The PDK used here is ASAP7 with modified .lib files: the timing, capacitance and power values were changed, while the .lef, .gds and wire RC files are unchanged. All results below are for the modified .lib, and differ from what the original PDK gives.

**src/rtl/serial_adsub_pkg.sv**
```systemverilog
// serial_adsub_pkg: shared FSM state type and op encodings for the bit-serial adder/subtractor
package serial_adsub_pkg;
  typedef enum logic [1:0] {IDLE, SHIFT, DONE} state_t;
  localparam logic OP_ADD = 1'b0;
  localparam logic OP_SUB = 1'b1;
endpackage

```
**src/rtl/serial_adsub_ctrl_cell.sv**
```systemverilog
// full_adsub_cell: one-bit full add/sub from two half add/sub stages; in a, b, cin, op; out s, cout (carry or borrow)
module full_adsub_cell
  import serial_adsub_pkg::*;
(
  input  logic a,
  input  logic b,
  input  logic cin,
  input  logic op,
  output logic s,
  output logic cout
);
  logic x, c1, c2;
  assign x    = a ^ b;
  assign c1   = (op == OP_SUB ? ~a : a) & b;
  assign s    = x ^ cin;
  assign c2   = (op == OP_SUB ? ~x : x) & cin;
  assign cout = c1 | c2;
endmodule

```
**src/rtl/serial_adsub_ctrl.sv**
```systemverilog
// serial_adsub_ctrl: LSB-first bit-serial WIDTH-bit add/sub; in clk, rst, start, op, a_in, b_in; out busy, done, result, cout, ovf (only with SERIAL_ADSUB_OVF_EN)
module serial_adsub_ctrl
  import serial_adsub_pkg::*;
#(
  parameter int WIDTH = 8
) (
  input  logic             clk,
  input  logic             rst,
  input  logic             start,
  input  logic             op,
  input  logic [WIDTH-1:0] a_in,
  input  logic [WIDTH-1:0] b_in,
  output logic             busy,
  output logic             done,
  output logic [WIDTH-1:0] result,
  output logic             cout
`ifdef SERIAL_ADSUB_OVF_EN
  ,
  output logic             ovf
`endif
);
  localparam int CW = $clog2(WIDTH);
  localparam logic [CW-1:0] LAST = CW'(WIDTH - 1);
  state_t state, state_n;
  logic [CW-1:0] cnt;
  logic [WIDTH-1:0] a_r, b_r;
  logic op_r, carry, s, c_n;
  full_adsub_cell u_cell (
    .a   (a_r[0]),
    .b   (b_r[0]),
    .cin (carry),
    .op  (op_r),
    .s   (s),
    .cout(c_n)
  );
  always_comb begin
    state_n = state == IDLE  ? (start ? SHIFT : IDLE) :
              state == SHIFT ? (cnt == LAST ? DONE : SHIFT) : IDLE;
  end
  assign busy = state == SHIFT;
  assign done = state == DONE;
  always_ff @(posedge clk or posedge rst) begin
    if (rst) begin
      state  <= IDLE;
      cnt    <= '0;
      a_r    <= '0;
      b_r    <= '0;
      op_r   <= OP_ADD;
      carry  <= 1'b0;
      result <= '0;
      cout   <= 1'b0;
`ifdef SERIAL_ADSUB_OVF_EN
      ovf    <= 1'b0;
`endif
    end else begin
      state <= state_n;
      if (state == IDLE && start) begin
        a_r   <= a_in;
        b_r   <= b_in;
        op_r  <= op;
        cnt   <= '0;
        carry <= 1'b0;
      end else if (state == SHIFT) begin
        a_r    <= a_r >> 1;
        b_r    <= b_r >> 1;
        carry  <= c_n;
        cnt    <= cnt + 1'b1;
        result <= {s, result[WIDTH-1:1]};
        if (cnt == LAST) begin
          cout <= c_n;
`ifdef SERIAL_ADSUB_OVF_EN
          // a_r[0]/b_r[0] hold the operand sign bits here and s is the result sign bit
          ovf  <= (s != a_r[0]) && ((a_r[0] ^ b_r[0]) == (op_r == OP_SUB));
`endif
        end
      end
    end
  end
endmodule

```
**config.mk**
```make
export PLATFORM = asap7
export DESIGN_NAME = serial_adsub_ctrl
export DESIGN_NICKNAME = d
export VERILOG_FILES = /design/src/rtl/serial_adsub_pkg.sv /design/src/rtl/serial_adsub_ctrl_cell.sv /design/src/rtl/serial_adsub_ctrl.sv
export SDC_FILE = /design/constraint.sdc
export NUM_CORES = 1
export LEC_CHECK = 0
export BC_NLDM_LIB_FILES = /design/modified/asap7sc7p5t_AO_RVT_FF_nldm_211120.lib /design/modified/asap7sc7p5t_INVBUF_RVT_FF_nldm_220122.lib /design/modified/asap7sc7p5t_OA_RVT_FF_nldm_211120.lib /design/modified/asap7sc7p5t_SIMPLE_RVT_FF_nldm_211120.lib /design/modified/asap7sc7p5t_SEQ_RVT_FF_nldm_220123.lib
export BUFFER_PORTS_ARGS = -buffer_cell BUFx4_ASAP7_75t_R
export CAP_MARGIN = 25
export CORE_ASPECT_RATIO = 2
export CORE_MARGIN = 2
export CORE_UTILIZATION = 51
export CORNER = BC
export DETAILED_ROUTE_END_ITERATION = 16
export GPL_TIMING_DRIVEN = 0
export HOLD_SLACK_MARGIN = 8.0
export PLACE_DENSITY = 0.77
export SLEW_MARGIN = 0
export SYNTH_ARGS = -nofsm -noshare
export SYNTH_HDL_FRONTEND = slang
export SYNTH_SLANG_ARGS = --single-unit
```
**constraint.sdc**
```tcl
# times in ps, capacitances in fF
create_clock -name clk -period 170 [get_ports clk]
set_input_delay 34 -clock clk [delete_from_list [all_inputs] [get_ports clk]]
set_output_delay 34 -clock clk [all_outputs]
set_load 2 [all_outputs]
```
**asap7_excerpts/config.mk**
```make
# From asap7/config.mk (excerpt)
# The design's config.mk overrides what is set with ?=.
export DONT_USE_CELLS          = *x1p*_ASAP7* *xp*_ASAP7*
export DONT_USE_CELLS          += SDF* ICG*
export IO_PLACER_H             ?= M4
export IO_PLACER_V             ?= M5
export MIN_ROUTING_LAYER       ?= M2
export MIN_CLK_ROUTING_LAYER   ?= M4
export MAX_ROUTING_LAYER       ?= M7
```
**asap7_excerpts/tech.lef**
```lef
# From asap7/lef/asap7_tech_1x_201209.lef (excerpt)
LAYER M2
  TYPE ROUTING ;
  DIRECTION HORIZONTAL ;
  WIDTH 0.018 ;
  PITCH 0.045 0.036 ;
END M2
LAYER M3
  TYPE ROUTING ;
  DIRECTION VERTICAL ;
  PITCH 0.036 ;
  WIDTH 0.018 ;
END M3
LAYER M4
  TYPE ROUTING ;
  DIRECTION HORIZONTAL ;
  PITCH 0.048 ;
  WIDTH 0.024 ;
END M4
LAYER M5
  TYPE ROUTING ;
  DIRECTION VERTICAL ;
  PITCH 0.048 ;
  WIDTH 0.024 ;
END M5
LAYER M6
  TYPE ROUTING ;
  DIRECTION HORIZONTAL ;
  PITCH 0.064 ;
  WIDTH 0.032 ;
END M6
LAYER M7
  TYPE ROUTING ;
  DIRECTION VERTICAL ;
  PITCH 0.064 ;
  WIDTH 0.032 ;
  TYPE ROUTING ;
  DIRECTION VERTICAL ;
END M7
# From asap7/lef/asap7sc7p5t_28_R_1x_220121a.lef (excerpt)
SITE asap7sc7p5t
  CLASS CORE ;
  SIZE 0.054 BY 0.270 ;
END asap7sc7p5t
```
**asap7_excerpts/setRC.tcl**
```tcl
# From asap7/setRC.tcl (excerpt)
# kohm/um and fF/um, for estimates until the routed wires are extracted.
set_layer_rc -layer M2 -resistance 4.62311E-02 -capacitance 1.84542E-01
set_layer_rc -layer M3 -resistance 3.63251E-02 -capacitance 1.53955E-01
set_layer_rc -layer M4 -resistance 2.03083E-02 -capacitance 1.89434E-01
set_layer_rc -layer M5 -resistance 1.93005E-02 -capacitance 1.71593E-01
set_layer_rc -layer M6 -resistance 1.18619E-02 -capacitance 1.76146E-01
set_layer_rc -layer M7 -resistance 1.25311E-02 -capacitance 1.47030E-01
set_wire_rc -signal -resistance 3.23151E-02 -capacitance 1.73323E-01
set_wire_rc -clock -resistance 5.13971E-02 -capacitance 1.44549E-01
```
**asap7_excerpts/modified/cells.lib**
```liberty
/* Modified .lib (not the original ASAP7 values) */
/* Excerpt of the modified library that the flow read. It holds, for a selection of cell families,
   the type with the most total area after synthesis. Some cells of the worst setup path after
   layout are included. Delay tables are given for some arcs of that path, cut to the rows and
   columns near its slews and loads. The other tables are samples, cut to their first index points.
   Units and nominal conditions, the same in each file, are given once. Other cells, attributes and
   tables are omitted. */
/* /design/modified/asap7sc7p5t_AO_RVT_FF_nldm_211120.lib (modified) */
library (asap7sc7p5t_AO_RVT_FF_nldm_211120) {
  delay_model : table_lookup;
  capacitive_load_unit (1,ff);
  leakage_power_unit : "1pW";
  time_unit : "1ps";
  voltage_unit : "1V";
  nom_voltage : 0.77;
  lu_table_template (delay_template_7x7_x1) {
    variable_1 : input_net_transition;
    variable_2 : total_output_net_capacitance;
  }
  power_lut_template (power_template_7x7_x1) {
    variable_1 : input_transition_time;
    variable_2 : total_output_net_capacitance;
  }
  cell (AO22x1_ASAP7_75t_R) {
    area : 0.13122;
    leakage_power () {
      value : 51.0331;
    }
    pin (Y) {
      direction : output;
      function : "(A1 * A2) + (B1 * B2)";
      timing () {
        related_pin : "A1";
        timing_sense : positive_unate;
        timing_type : combinational;
        cell_rise (delay_template_7x7_x1) {
          index_1 ("5, 10");
          index_2 ("0.72, 1.44, 2.88");
          values ( \
            "18.9462, 21.9758, 27.2036", \
            "20.1202, 23.1458, 28.3735" \
          );
        }
      }
      internal_power () {
        related_pin : "B2";
        when : "(!A1 * !A2 * B1)";
        rise_power (power_template_7x7_x1) {
          index_1 ("5, 10, 20");
          index_2 ("0.72, 1.44, 2.88");
          values ( \
            "0.10866, 0.113103, 0.117924", \
            "0.104973, 0.109157, 0.114036", \
            "0.101707, 0.104505, 0.108473" \
          );
        }
      }
    }
    pin (A1) {
      direction : input;
      capacitance : 0.37776;
      rise_capacitance : 0.37776;
      fall_capacitance : 0.377547;
    }
    pin (A2) {
      direction : input;
      capacitance : 0.410495;
      rise_capacitance : 0.405455;
      fall_capacitance : 0.410495;
    }
    pin (B1) {
      direction : input;
      capacitance : 0.399932;
      rise_capacitance : 0.399932;
      fall_capacitance : 0.395208;
    }
    pin (B2) {
      direction : input;
      capacitance : 0.424177;
      rise_capacitance : 0.424177;
      fall_capacitance : 0.423652;
    }
  }
}
/* /design/modified/asap7sc7p5t_INVBUF_RVT_FF_nldm_220122.lib (modified) */
library (asap7sc7p5t_INVBUF_RVT_FF_nldm_211120) {
  lu_table_template (delay_template_7x7_x1) {
    variable_1 : input_net_transition;
    variable_2 : total_output_net_capacitance;
  }
  power_lut_template (power_template_7x7_x1) {
    variable_1 : input_transition_time;
    variable_2 : total_output_net_capacitance;
  }
  cell (BUFx2_ASAP7_75t_R) {
    area : 0.0729;
    leakage_power () {
      value : 46.9684;
    }
    pin (Y) {
      direction : output;
      function : "A";
    }
    pin (A) {
      direction : input;
      capacitance : 0.403929;
      rise_capacitance : 0.403929;
      fall_capacitance : 0.403694;
    }
  }
  cell (BUFx6f_ASAP7_75t_R) {
    area : 0.1458;
    pin (Y) {
      direction : output;
      function : "A";
      timing () {
        related_pin : "A";
        timing_sense : positive_unate;
        timing_type : combinational;
        cell_fall (delay_template_7x7_x1) {
          index_1 ("5, 10, 20");
          index_2 ("2.88, 5.76, 11.52");
          values ( \
            "13.528, 15.4199, 18.5991", \
            "15.5035, 17.3816, 20.5842", \
            "19.0711, 20.9783, 24.1222" \
          );
        }
      }
    }
    pin (A) {
      direction : input;
      capacitance : 0.933212;
      rise_capacitance : 0.933212;
      fall_capacitance : 0.930734;
    }
  }
  cell (INVx1_ASAP7_75t_R) {
    area : 0.04374;
    leakage_power () {
      value : 29.6807;
    }
    pin (Y) {
      direction : output;
      function : "!A";
      internal_power () {
        related_pin : "A";
        rise_power (power_template_7x7_x1) {
          index_1 ("5, 10, 20");
          index_2 ("0.72, 1.44, 2.88");
          values ( \
            "0.207632, 0.213841, 0.218937", \
            "0.199914, 0.203651, 0.207433", \
            "0.20261, 0.20407, 0.205288" \
          );
        }
      }
    }
    pin (A) {
      direction : input;
      capacitance : 0.663205;
      rise_capacitance : 0.663168;
      fall_capacitance : 0.663205;
    }
  }
  cell (INVx2_ASAP7_75t_R) {
    area : 0.05832;
    pin (Y) {
      direction : output;
      function : "!A";
      timing () {
        related_pin : "A";
        timing_sense : negative_unate;
        timing_type : combinational;
        cell_fall (delay_template_7x7_x1) {
          index_1 ("20, 40");
          index_2 ("1.44, 2.88");
          values ( \
            "9.97953, 13.9808", \
            "12.524, 17.9315" \
          );
        }
      }
    }
    pin (A) {
      direction : input;
      capacitance : 1.28084;
      rise_capacitance : 1.27991;
      fall_capacitance : 1.28084;
    }
  }
  cell (INVx4_ASAP7_75t_R) {
    area : 0.08748;
    pin (Y) {
      direction : output;
      function : "!A";
      timing () {
        related_pin : "A";
        timing_sense : negative_unate;
        timing_type : combinational;
        cell_fall (delay_template_7x7_x1) {
          index_1 ("20, 40");
          index_2 ("2.88, 5.76");
          values ( \
            "10.1247, 14.121", \
            "12.6684, 18.0671" \
          );
        }
      }
    }
    pin (A) {
      direction : input;
      capacitance : 2.5155;
      rise_capacitance : 2.5155;
      fall_capacitance : 2.51192;
    }
  }
}
/* /design/modified/asap7sc7p5t_OA_RVT_FF_nldm_211120.lib (modified) */
library (asap7sc7p5t_OA_RVT_FF_nldm_211120) {
  lu_table_template (delay_template_7x7_x1) {
    variable_1 : input_net_transition;
    variable_2 : total_output_net_capacitance;
  }
  cell (OA21x2_ASAP7_75t_R) {
    area : 0.10206;
    leakage_power () {
      value : 88.7947;
    }
    pin (Y) {
      direction : output;
      function : "(A1 * B) + (A2 * B)";
      timing () {
        related_pin : "A1";
        timing_sense : positive_unate;
        timing_type : combinational;
        cell_rise (delay_template_7x7_x1) {
          index_1 ("5, 10, 20");
          index_2 ("1.44, 2.88, 5.76");
          values ( \
            "17.6737, 20.5333, 25.4315", \
            "19.3252, 22.1854, 27.0798", \
            "22.4914, 25.3222, 30.2066" \
          );
        }
      }
    }
    pin (A1) {
      direction : input;
      capacitance : 0.513236;
      rise_capacitance : 0.5064;
      fall_capacitance : 0.513236;
    }
    pin (A2) {
      direction : input;
      capacitance : 0.538247;
      rise_capacitance : 0.538247;
      fall_capacitance : 0.538189;
    }
    pin (B) {
      direction : input;
      capacitance : 0.528146;
      rise_capacitance : 0.528146;
      fall_capacitance : 0.522279;
    }
  }
}
/* /design/modified/asap7sc7p5t_SIMPLE_RVT_FF_nldm_211120.lib (modified) */
library (asap7sc7p5t_SIMPLE_RVT_FF_nldm_250407) {
  lu_table_template (delay_template_7x7) {
    variable_1 : input_net_transition;
    variable_2 : total_output_net_capacitance;
  }
  cell (AND2x2_ASAP7_75t_R) {
    area : 0.08748;
    cell_leakage_power : 53.9198;
    leakage_power () {
      value : 53.9198;
    }
    pin (Y) {
      direction : output;
      function : "(A * B)";
      timing () {
        related_pin : "A";
        timing_sense : positive_unate;
        timing_type : combinational;
        cell_rise (delay_template_7x7) {
          index_1 ("5, 10, 20");
          index_2 ("1.44, 2.88, 5.76");
          values ( \
            "27.4138, 32.1079, 40.2052", \
            "29.2436, 33.9332, 42.0198", \
            "32.5092, 37.2237, 45.3342" \
          );
        }
      }
    }
    pin (A) {
      direction : input;
      capacitance : 0.593803;
      rise_capacitance : 0.593803;
      fall_capacitance : 0.581948;
    }
    pin (B) {
      direction : input;
      capacitance : 0.605862;
      rise_capacitance : 0.604946;
      fall_capacitance : 0.605862;
    }
  }
  cell (NAND2x1_ASAP7_75t_R) {
    area : 0.08748;
    cell_leakage_power : 44.5439;
    leakage_power () {
      value : 44.5439;
    }
    pin (Y) {
      direction : output;
      function : "(!A) + (!B)";
    }
    pin (A) {
      direction : input;
      capacitance : 0.906343;
      rise_capacitance : 0.906343;
      fall_capacitance : 0.87806;
    }
    pin (B) {
      direction : input;
      capacitance : 0.907662;
      rise_capacitance : 0.90631;
      fall_capacitance : 0.907662;
    }
  }
  cell (NAND2x2_ASAP7_75t_R) {
    area : 0.1458;
    pin (Y) {
      direction : output;
      function : "(!A) + (!B)";
      timing () {
        related_pin : "B";
        timing_sense : negative_unate;
        timing_type : combinational;
        cell_rise (delay_template_7x7) {
          index_1 ("10, 20");
          index_2 ("1.44, 2.88, 5.76");
          values ( \
            "14.499, 18.3767, 25.7142", \
            "18.6116, 23.7256, 31.8749" \
          );
        }
      }
    }
    pin (A) {
      direction : input;
      capacitance : 1.76324;
      rise_capacitance : 1.76324;
      fall_capacitance : 1.7104;
    }
    pin (B) {
      direction : input;
      capacitance : 1.86628;
      rise_capacitance : 1.86308;
      fall_capacitance : 1.86628;
    }
  }
  cell (NOR2x1_ASAP7_75t_R) {
    area : 0.08748;
    cell_leakage_power : 27.065;
    leakage_power () {
      value : 27.065;
    }
    pin (Y) {
      direction : output;
      function : "(!A * !B)";
      timing () {
        related_pin : "A";
        timing_sense : negative_unate;
        timing_type : combinational;
        cell_rise (delay_template_7x7) {
          index_1 ("5, 10, 20");
          index_2 ("0.72, 1.44");
          values ( \
            "8.58054, 10.9695", \
            "10.1218, 12.587", \
            "12.1074, 15.0466" \
          );
        }
      }
    }
    pin (A) {
      direction : input;
      capacitance : 1.15481;
      rise_capacitance : 1.11592;
      fall_capacitance : 1.15481;
    }
    pin (B) {
      direction : input;
      capacitance : 1.17044;
      rise_capacitance : 1.17044;
      fall_capacitance : 1.16836;
    }
  }
  cell (OR3x1_ASAP7_75t_R) {
    area : 0.08748;
    cell_leakage_power : 72.0786;
    leakage_power () {
      value : 72.0786;
    }
    pin (Y) {
      direction : output;
      function : "(A) + (B) + (C)";
      timing () {
        related_pin : "A";
        timing_sense : positive_unate;
        timing_type : combinational;
        cell_rise (delay_template_7x7) {
          index_1 ("5, 10, 20");
          index_2 ("0.72, 1.44, 2.88");
          values ( \
            "15.6773, 18.9438, 25.0663", \
            "17.8858, 21.1564, 27.2907", \
            "20.9024, 24.2201, 30.4384" \
          );
        }
      }
    }
    pin (A) {
      direction : input;
      capacitance : 0.45105;
      rise_capacitance : 0.45105;
      fall_capacitance : 0.450202;
    }
    pin (B) {
      direction : input;
      capacitance : 0.423099;
      rise_capacitance : 0.415007;
      fall_capacitance : 0.423099;
    }
    pin (C) {
      direction : input;
      capacitance : 0.445925;
      rise_capacitance : 0.436882;
      fall_capacitance : 0.445925;
    }
  }
  cell (TIEHIx1_ASAP7_75t_R) {
    area : 0.04374;
    cell_leakage_power : 0.657283;
    leakage_power () {
      value : 0.657283;
    }
    pin (H) {
      direction : output;
      function : "1";
    }
  }
  cell (XNOR2x2_ASAP7_75t_R) {
    area : 0.16038;
    cell_leakage_power : 125.036;
    leakage_power () {
      value : 125.036;
    }
    pin (Y) {
      direction : output;
      function : "(A * B) + (!A * !B)";
      timing () {
        related_pin : "A";
        timing_sense : non_unate;
        timing_type : combinational;
        cell_rise (delay_template_7x7) {
          index_1 ("5, 10");
          index_2 ("1.44, 2.88, 5.76");
          values ( \
            "38.9824, 43.2451, 50.8982", \
            "41.1545, 45.4274, 53.0728" \
          );
        }
      }
    }
    pin (A) {
      direction : input;
      capacitance : 0.844147;
      rise_capacitance : 0.839147;
      fall_capacitance : 0.844147;
    }
    pin (B) {
      direction : input;
      capacitance : 0.791185;
      rise_capacitance : 0.791185;
      fall_capacitance : 0.716209;
    }
  }
}
/* /design/modified/asap7sc7p5t_SEQ_RVT_FF_nldm_220123.lib (modified) */
library (asap7sc7p5t_SEQ_RVT_FF_nldm_220123) {
  lu_table_template (delay_template_7x7) {
    variable_1 : input_net_transition;
    variable_2 : total_output_net_capacitance;
  }
  power_lut_template (passive_power_template_7x1) {
    variable_1 : input_transition_time;
  }
  cell (DFFASRHQNx1_ASAP7_75t_R) {
    area : 0.37908;
    leakage_power () {
      value : 148.723;
    }
    pin (QN) {
      direction : output;
      function : "IQN";
      timing () {
        related_pin : "CLK";
        timing_sense : non_unate;
        timing_type : rising_edge;
        cell_rise (delay_template_7x7) {
          index_1 ("20, 40, 80");
          index_2 ("1.44, 2.88");
          values ( \
            "61.2516, 69.2413", \
            "66.6312, 74.6231", \
            "73.6868, 81.6738" \
          );
        }
      }
    }
    pin (CLK) {
      direction : input;
      capacitance : 0.417616;
      rise_capacitance : 0.417616;
      fall_capacitance : 0.417455;
      internal_power () {
        when : "(!D * !RESETN * !SETN * !QN)";
        rise_power (passive_power_template_7x1) {
          index_1 ("5, 10, 20");
          values ( \
            "0.444885, 0.438448, 0.432213" \
          );
        }
      }
    }
    pin (D) {
      direction : input;
      capacitance : 0.517446;
      rise_capacitance : 0.517446;
      fall_capacitance : 0.515024;
    }
    pin (RESETN) {
      direction : input;
      capacitance : 0.666414;
      rise_capacitance : 0.666414;
      fall_capacitance : 0.664251;
    }
    pin (SETN) {
      direction : input;
      capacitance : 0.966502;
      rise_capacitance : 0.964551;
      fall_capacitance : 0.966502;
    }
    ff (IQN,IQNN) {
      clear : "!SETN";
      clocked_on : "CLK";
      next_state : "!D";
      preset : "!RESETN";
    }
  }
}
```
Results with the modified .lib:
# After elaboration in Yosys (flattened, before gate mapping)
# Cells that the tools add are included.
# op_classes
n_addsub,1
n_mul,0
div_mod_pow,0
magnitude_cmp,0
eq_ne,3
shift,0
n_mux,14
bitwise,8
n_reduce_logical,5
# op_table
operator,count
8-bit 2-to-1 mux,4
2-bit 2-to-1 mux,3
3-bit 2-to-1 mux,2
1-bit 2-to-1 mux,5
"3-bit by 1-bit adder with 3-bit output, second input constant",1
"3-bit == test, second input constant",1
1-bit NOT,3
3-bit AND reduction,1
1-bit AND,2
"2-bit by 1-bit == test with 1-bit output, second input constant",1
"2-bit == test, second input constant",1
2-bit logical NOT,1
2-bit AND reduction,1
2-bit nonzero test,1
1-bit XOR,2
1-bit logical AND,1
1-bit OR,1
# word_totals
regBits,32
latch_bits,0
mem_bits_rw,0
mem_bits_ro,0
input_bits,20
out_inout_bits,11
wordCells,39
mem_count,0

# Longest topological paths before layout
# logic_depth
word_depth,7
mapped_depth,6
depth_no_buf,5

# Modules after synthesis
# Synthesis repeated with hierarchy kept, for this count alone.
# hier_totals
hier_cells,166
area_unflattened_um2,23.765
# modules_own_cells
module,n_inst,cells_per_inst,area_each_um2,seq_area_each_um2
serial_adsub_ctrl,1,162,23.124,12.131
full_adsub_cell,1,4,0.642,0.000

# Least setup slack after synthesis
# No wires, ideal clock.
# synth_timing
path_type,register to register
start,reg a_r[0]
end,reg carry
setup_time_ps,20.5
arrival_ps,170.5
required_ps,149.5
setup_slack_ps,-21.0
path_stages_with_launch,5
n_path_buf,0
synth_period_minus_slack_ps,191.0
cell_sequence,DFFASRHQNx1 XNOR2x2 AO21x1 NOR2x1 AO221x1
# synth_via
elab_chain_cells,7
word_cells_on_any_way,10
classes_between,4 x mux; 6 x bitwise
# synth_rtl
item,line,rtl
"start, declared",serial_adsub_ctrl.sv:26,"logic [WIDTH-1:0] a_r, b_r;"
"start signal, assigned",serial_adsub_ctrl.sv:58,a_r <= a_in;
"start signal, assigned",serial_adsub_ctrl.sv:64,a_r <= a_r >> 1;
1-bit XOR,serial_adsub_ctrl_cell.sv:13,assign x = a ^ b;
1-bit NOT,serial_adsub_ctrl_cell.sv:16,assign c2 = (op == OP_SUB ? ~x : x) & cin;
1-bit 2-to-1 mux,serial_adsub_ctrl_cell.sv:16,
1-bit AND,serial_adsub_ctrl_cell.sv:16,
1-bit OR (*),serial_adsub_ctrl_cell.sv:17,assign cout = c1 | c2;
1-bit 2-to-1 mux (*),serial_adsub_ctrl.sv:63,end else if (state == SHIFT) begin
1-bit 2-to-1 mux (*),serial_adsub_ctrl.sv:57,if (state == IDLE && start) begin
"end signal, assigned",serial_adsub_ctrl.sv:66,carry <= c_n;
"end, declared",serial_adsub_ctrl.sv:27,"logic op_r, carry, s, c_n;"
# Mark *: on every way between the ends. The rest lies on a longest branch, timed or not. The select of a mux whose other input is x is not followed.
# A chain may end at the register's enable or synchronous reset.

# Worst setup path after layout
# layout_timing
start,reg state[0]
end,out busy
# layout_via
elab_chain_cells,1
# layout_rtl
item,line,rtl
"start, declared",serial_adsub_ctrl.sv:24,"state_t state, state_n;"
"start signal, assigned",serial_adsub_ctrl.sv:56,state <= state_n;
2-bit by 1-bit == test with 1-bit output,serial_adsub_ctrl.sv:40,assign busy = state == SHIFT;
"end, declared",serial_adsub_ctrl.sv:13,"output logic busy,"
# No other way between the ends.

# Use of the excerpt's cells after synthesis
# synth_cells_by_type
cell,count,total_area_um2
DFFASRHQNx1,32,12.131
AO22x1,29,3.805
INVx1,30,1.312
OA21x2,11,1.123
OR3x1,7,0.612
BUFx2,7,0.510
NOR2x1,4,0.350
XNOR2x2,2,0.321
BUFx6f,2,0.292
AND2x2,2,0.175
NAND2x1,2,0.175
NAND2x2,1,0.146
INVx4,1,0.087
INVx2,1,0.058
TIEHIx1,1,0.044
other types (13),37,3.937
all cells,169,25.078

# Cell delays on the worst setup path of the routed design
# With extracted wires. A load is pins plus wire; the timer also models wire resistance, so a delay can differ from the table's value at that load.
# layout_path_start
path_type,register to output
launch_clk_at_ps,39.5
# layout_path_arcs
cell,arc,edge_in_out,wire_delay_in_ps,in_slew_ps,load_cap_fF,arc_delay_ps
DFFASRHQNx1,CLK to QN,rise to rise,0.0,21.5,2.09,65.2
INVx2,A to Y,rise to fall,0.1,31.1,2.48,14.7
NAND2x2,B to Y,fall to rise,0.2,18.7,3.28,24.1
INVx4,A to Y,rise to fall,0.2,28.1,1.74,9.3
BUFx6f,A to Y,fall to fall,0.2,11.2,2.38,15.5
BUFx6f,A to Y,fall to fall,0.5,6.5,2.19,13.6
# layout_path_end
arrival_ps,183.5
required_ps,136.0
setup_slack_ps,-47.5

Results with the modified .lib:
==> key figures <==
Run status
  • Outcome: finished, violations left
  • Failing checks: negative setup slack

Setup path
  • Worst reg2reg path depth: 8
  • Reg2Reg Setup Slack: -41 ps
  • Critical Path AT: approximately 180 ps
  • CP cell instances: INVx2 > NAND2x2 > INVx4 > BUFx6f > BUFx6f
  • Reg-to-Reg Start: state[0]
  • Cell mode on critical path: BUFx6f
  • Crit-path max FO: 2
  • Crit Path Category: reg -> out
  • R2R Path End: a_r[0]
  • Crit-path max cell delay: 65 ps
  • Critical Path Sink Type: output port
  • Slowest CP cell: DFFASRHQNx1
  • Required @ worst endpoint: approximately 140 ps
  • Worst setup SP type: register

Synthesis
  • Yosys reg bits: 32
  • Post-synthesis xor/xnor area fraction: under 10%
  • Simple-Gate Fraction of Synth Area: 7.67%
  • Mapped cell area: 25.1 um2
  • Syn Inst Count: ~170
  • Synth top area share: 48.4%
  • Ranking of synthesized cells by area: DFFASRHQNx1 48%, AO22x1 15%, INVx1 5.2%
  • Area leader, netlist: DFFASRHQNx1
  • Sequential-to-total area share from yosys stat: 48.4%
  • Compound-Gate Fraction of Synth Area: around a third
  • Cell variety after synth: 28
  • Largest family of logic cells by synthesized area: compound AO/OA/AOI/OAI gates
  • Avg Inst Size Synth: around 0.15 um2
  • Adder-Cell Fraction of Synth Area: 0%
  • Synth Warn #: 1

Clock tree
  • CTS Root Cell: BUFx2
  • CTS buffer count: 5
  • Clock sink count: 32
  • Worst-path clk slew: 22 ps
  • Maximum root-to-sink buffer count: 2
  • CTS tree: done
  • Clock Latency Late Sink: 40 ps
  • Max H-tree Level: 2

Placement
  • DP Worst Slack: -43.0 ps
  • Count of input and output buffers: 30
  • Placer Congestion: 0.495
  • Placed insts: 302
  • Post-detail-place hpwl: 380 um

Cells and area
  • N_diodes: 0
  • Share of cells above drive strength 1: 47.6%
  • Area Growth Syn to Fin: 48.0%
  • Nets: 292
  • Most frequent cells in the layout: 32 x DFFASRHQNx1, 32 x TIEHIx1, 27 x INVx1
  • Final Non-Filler Cells: 345

Global route
  • First-pass GRT wire length: about 900 um
  • Overall global routing resource usage: 5.74%
  • Pin count of the biggest net entering global routing: 33
  • Vias in the first global route: 1827
  • Total grt overflow: 0

Power and ir drop
  • Cell area power density: between 40000 and 50000 nW/um2
  • P_leak: 13.5 nW
  • Maximum vdd ir drop: 17600 uV

Timing
  • Final Hold Fails: 0
  • Period utilization: 128%
  • WHS: 22.0 ps
  • Setup Total Neg Slack: -1031 ps
  • Relative slew margins: approximately 26%
  • Slew @ Worst Pin: roughly 240 ps
  • Fmax: 4600 MHz
  • Layout Skew: 2.73 ps
  • Fin crit period: 218 ps
  • RSZ-0062 raised after global routing: true
  • Final setup fails: 34
  • Fin. max-slew vios: 0
  • Final WS setup: -47.5 ps

Min path
  • Hold Path Class: in -> reg
  • Hold Path End: cnt[2]
  • Min-delay src: start
  • Worst Hold Depth: 3

Floorplan
  • DIE HEIGHT: approximately 14 um
  • Io pins: 31
  • Chip Width: 8.96 um
  • Initial Utilization: between 50% and 60%
  • # rows: 36
  • Core box area: 47.2 um2
  • DIE AREA: 125 um2

Flow run
  • Max-cap violation count: 0

Routing
  • Final wirelength: 577 um
  • Vias post-DR: 1984
  • Length of the first detailed-routing pass in iterations: 4
  • Detail Route Antenna Nets: 0
  • Via/cell ratio: 5.75
  • Remaining DRCs: 0
  • 1st-iter DRT viols: 23
  • WL/cell: 1.67 um
cell usage after synthesis:
master       count
OR3x1            7
NAND2x1          2
AO22x2           2
OA21x2          11
INVx2            1
AND2x4           1
DFFASRHQNx1     32
AO221x1          1
NOR2x1           4
NAND2x2          1
AOI22x1          1
XNOR2x2          2
BUFx2            7
INVx1           30
AO22x1          29
TIEHIx1          1
OAI22x1          1
XNOR2x1          1
BUFx3            3
AO21x1          11
AO21x2           9
INVx3            1
INVx4            1
OR5x1            1
OR4x1            2
OAI21x1          3
AND2x2           2
BUFx6f           2
critical path: cells and delay by family (launching register included):
family,cells,cell delay (ps)
flops,1,65
buf+inv,4,53
simple gates,1,24
timing repair:
item,4_1_cts,5_1_grt
hold buffers,0,1
endpoints found under the hold margin,0,1
cloned,2,1
endpoints found under the setup margin,42,43
pin swaps,9,4
setup buffers,21,12
gates resized for setup,46,21
where the power goes:
group / internal [mW] / switching (mW)
sequential: 0.581 / 0.0498
combinational: 0.608 / 0.405
clock: 0.0728 / 0.0796
per-layer routing:
layer / global-route usage, % / wire [um] / vias up
M7: 0 / 0 / -
M6: 0 / 0 / 0
M5: 2.02 / 24 / 0
M4: 1.73 / 61 / 24
M3: 12.2 / 304 / 137
M2: 11.7 / 188 / 1074
M1: - / - / 749
worst max-delay path by stage:
stage | slack (ps) | endpoint | from | cells past startpoint
detailed placement | -43 | busy | state[0] | 5
global route | -55 | busy | state[0] | 5
CTS | -49 | busy | state[0] | 5
floorplan | -20 | b_r[0] | state[0] | 6
global placement | -42 | busy | state[0] | 5
finish | -48 | busy | state[0] | 5
layout make-up:
class                   instances  area [um2]
multi-input cells              91        10.6
clock buffers                   8       0.685
plain buffers                  12        1.44
flip-flops and latches         32        12.1
inverters                      33        1.60
fillers                       204        10.1
repair buffers                 65        7.17
tie cells                      32        1.40
well taps                      72        2.10
kinds of logic (layout without fill, tap and decap cells):
kind of cell	after synthesis	count (layout)
AOI/OAI and AO/OA	68	68
buffers and inverters	45	118
DFF	32	32
and+or+nand+nor	20	20
xor gates and xnor gates	3	3
other	1	32
through the flow:
stage	utilization, %	area [um2]	power (mW)
after floorplan	-	26.5	1.23
after global placement	67.0	31.7	1.37
after detailed placement	67.0	31.7	1.38
after CTS	74.8	35.3	1.68
after global routing	78.5	37.1	1.86
final	78.5	37.1	1.80
flip-flops by register name, indices dropped and copies added (netlist names):
register  cells
a_r           8
b_r           8
result        8
cnt           3
state         2
carry         1
cout          1
op_r          1
(Power assumes the default switching activity.)
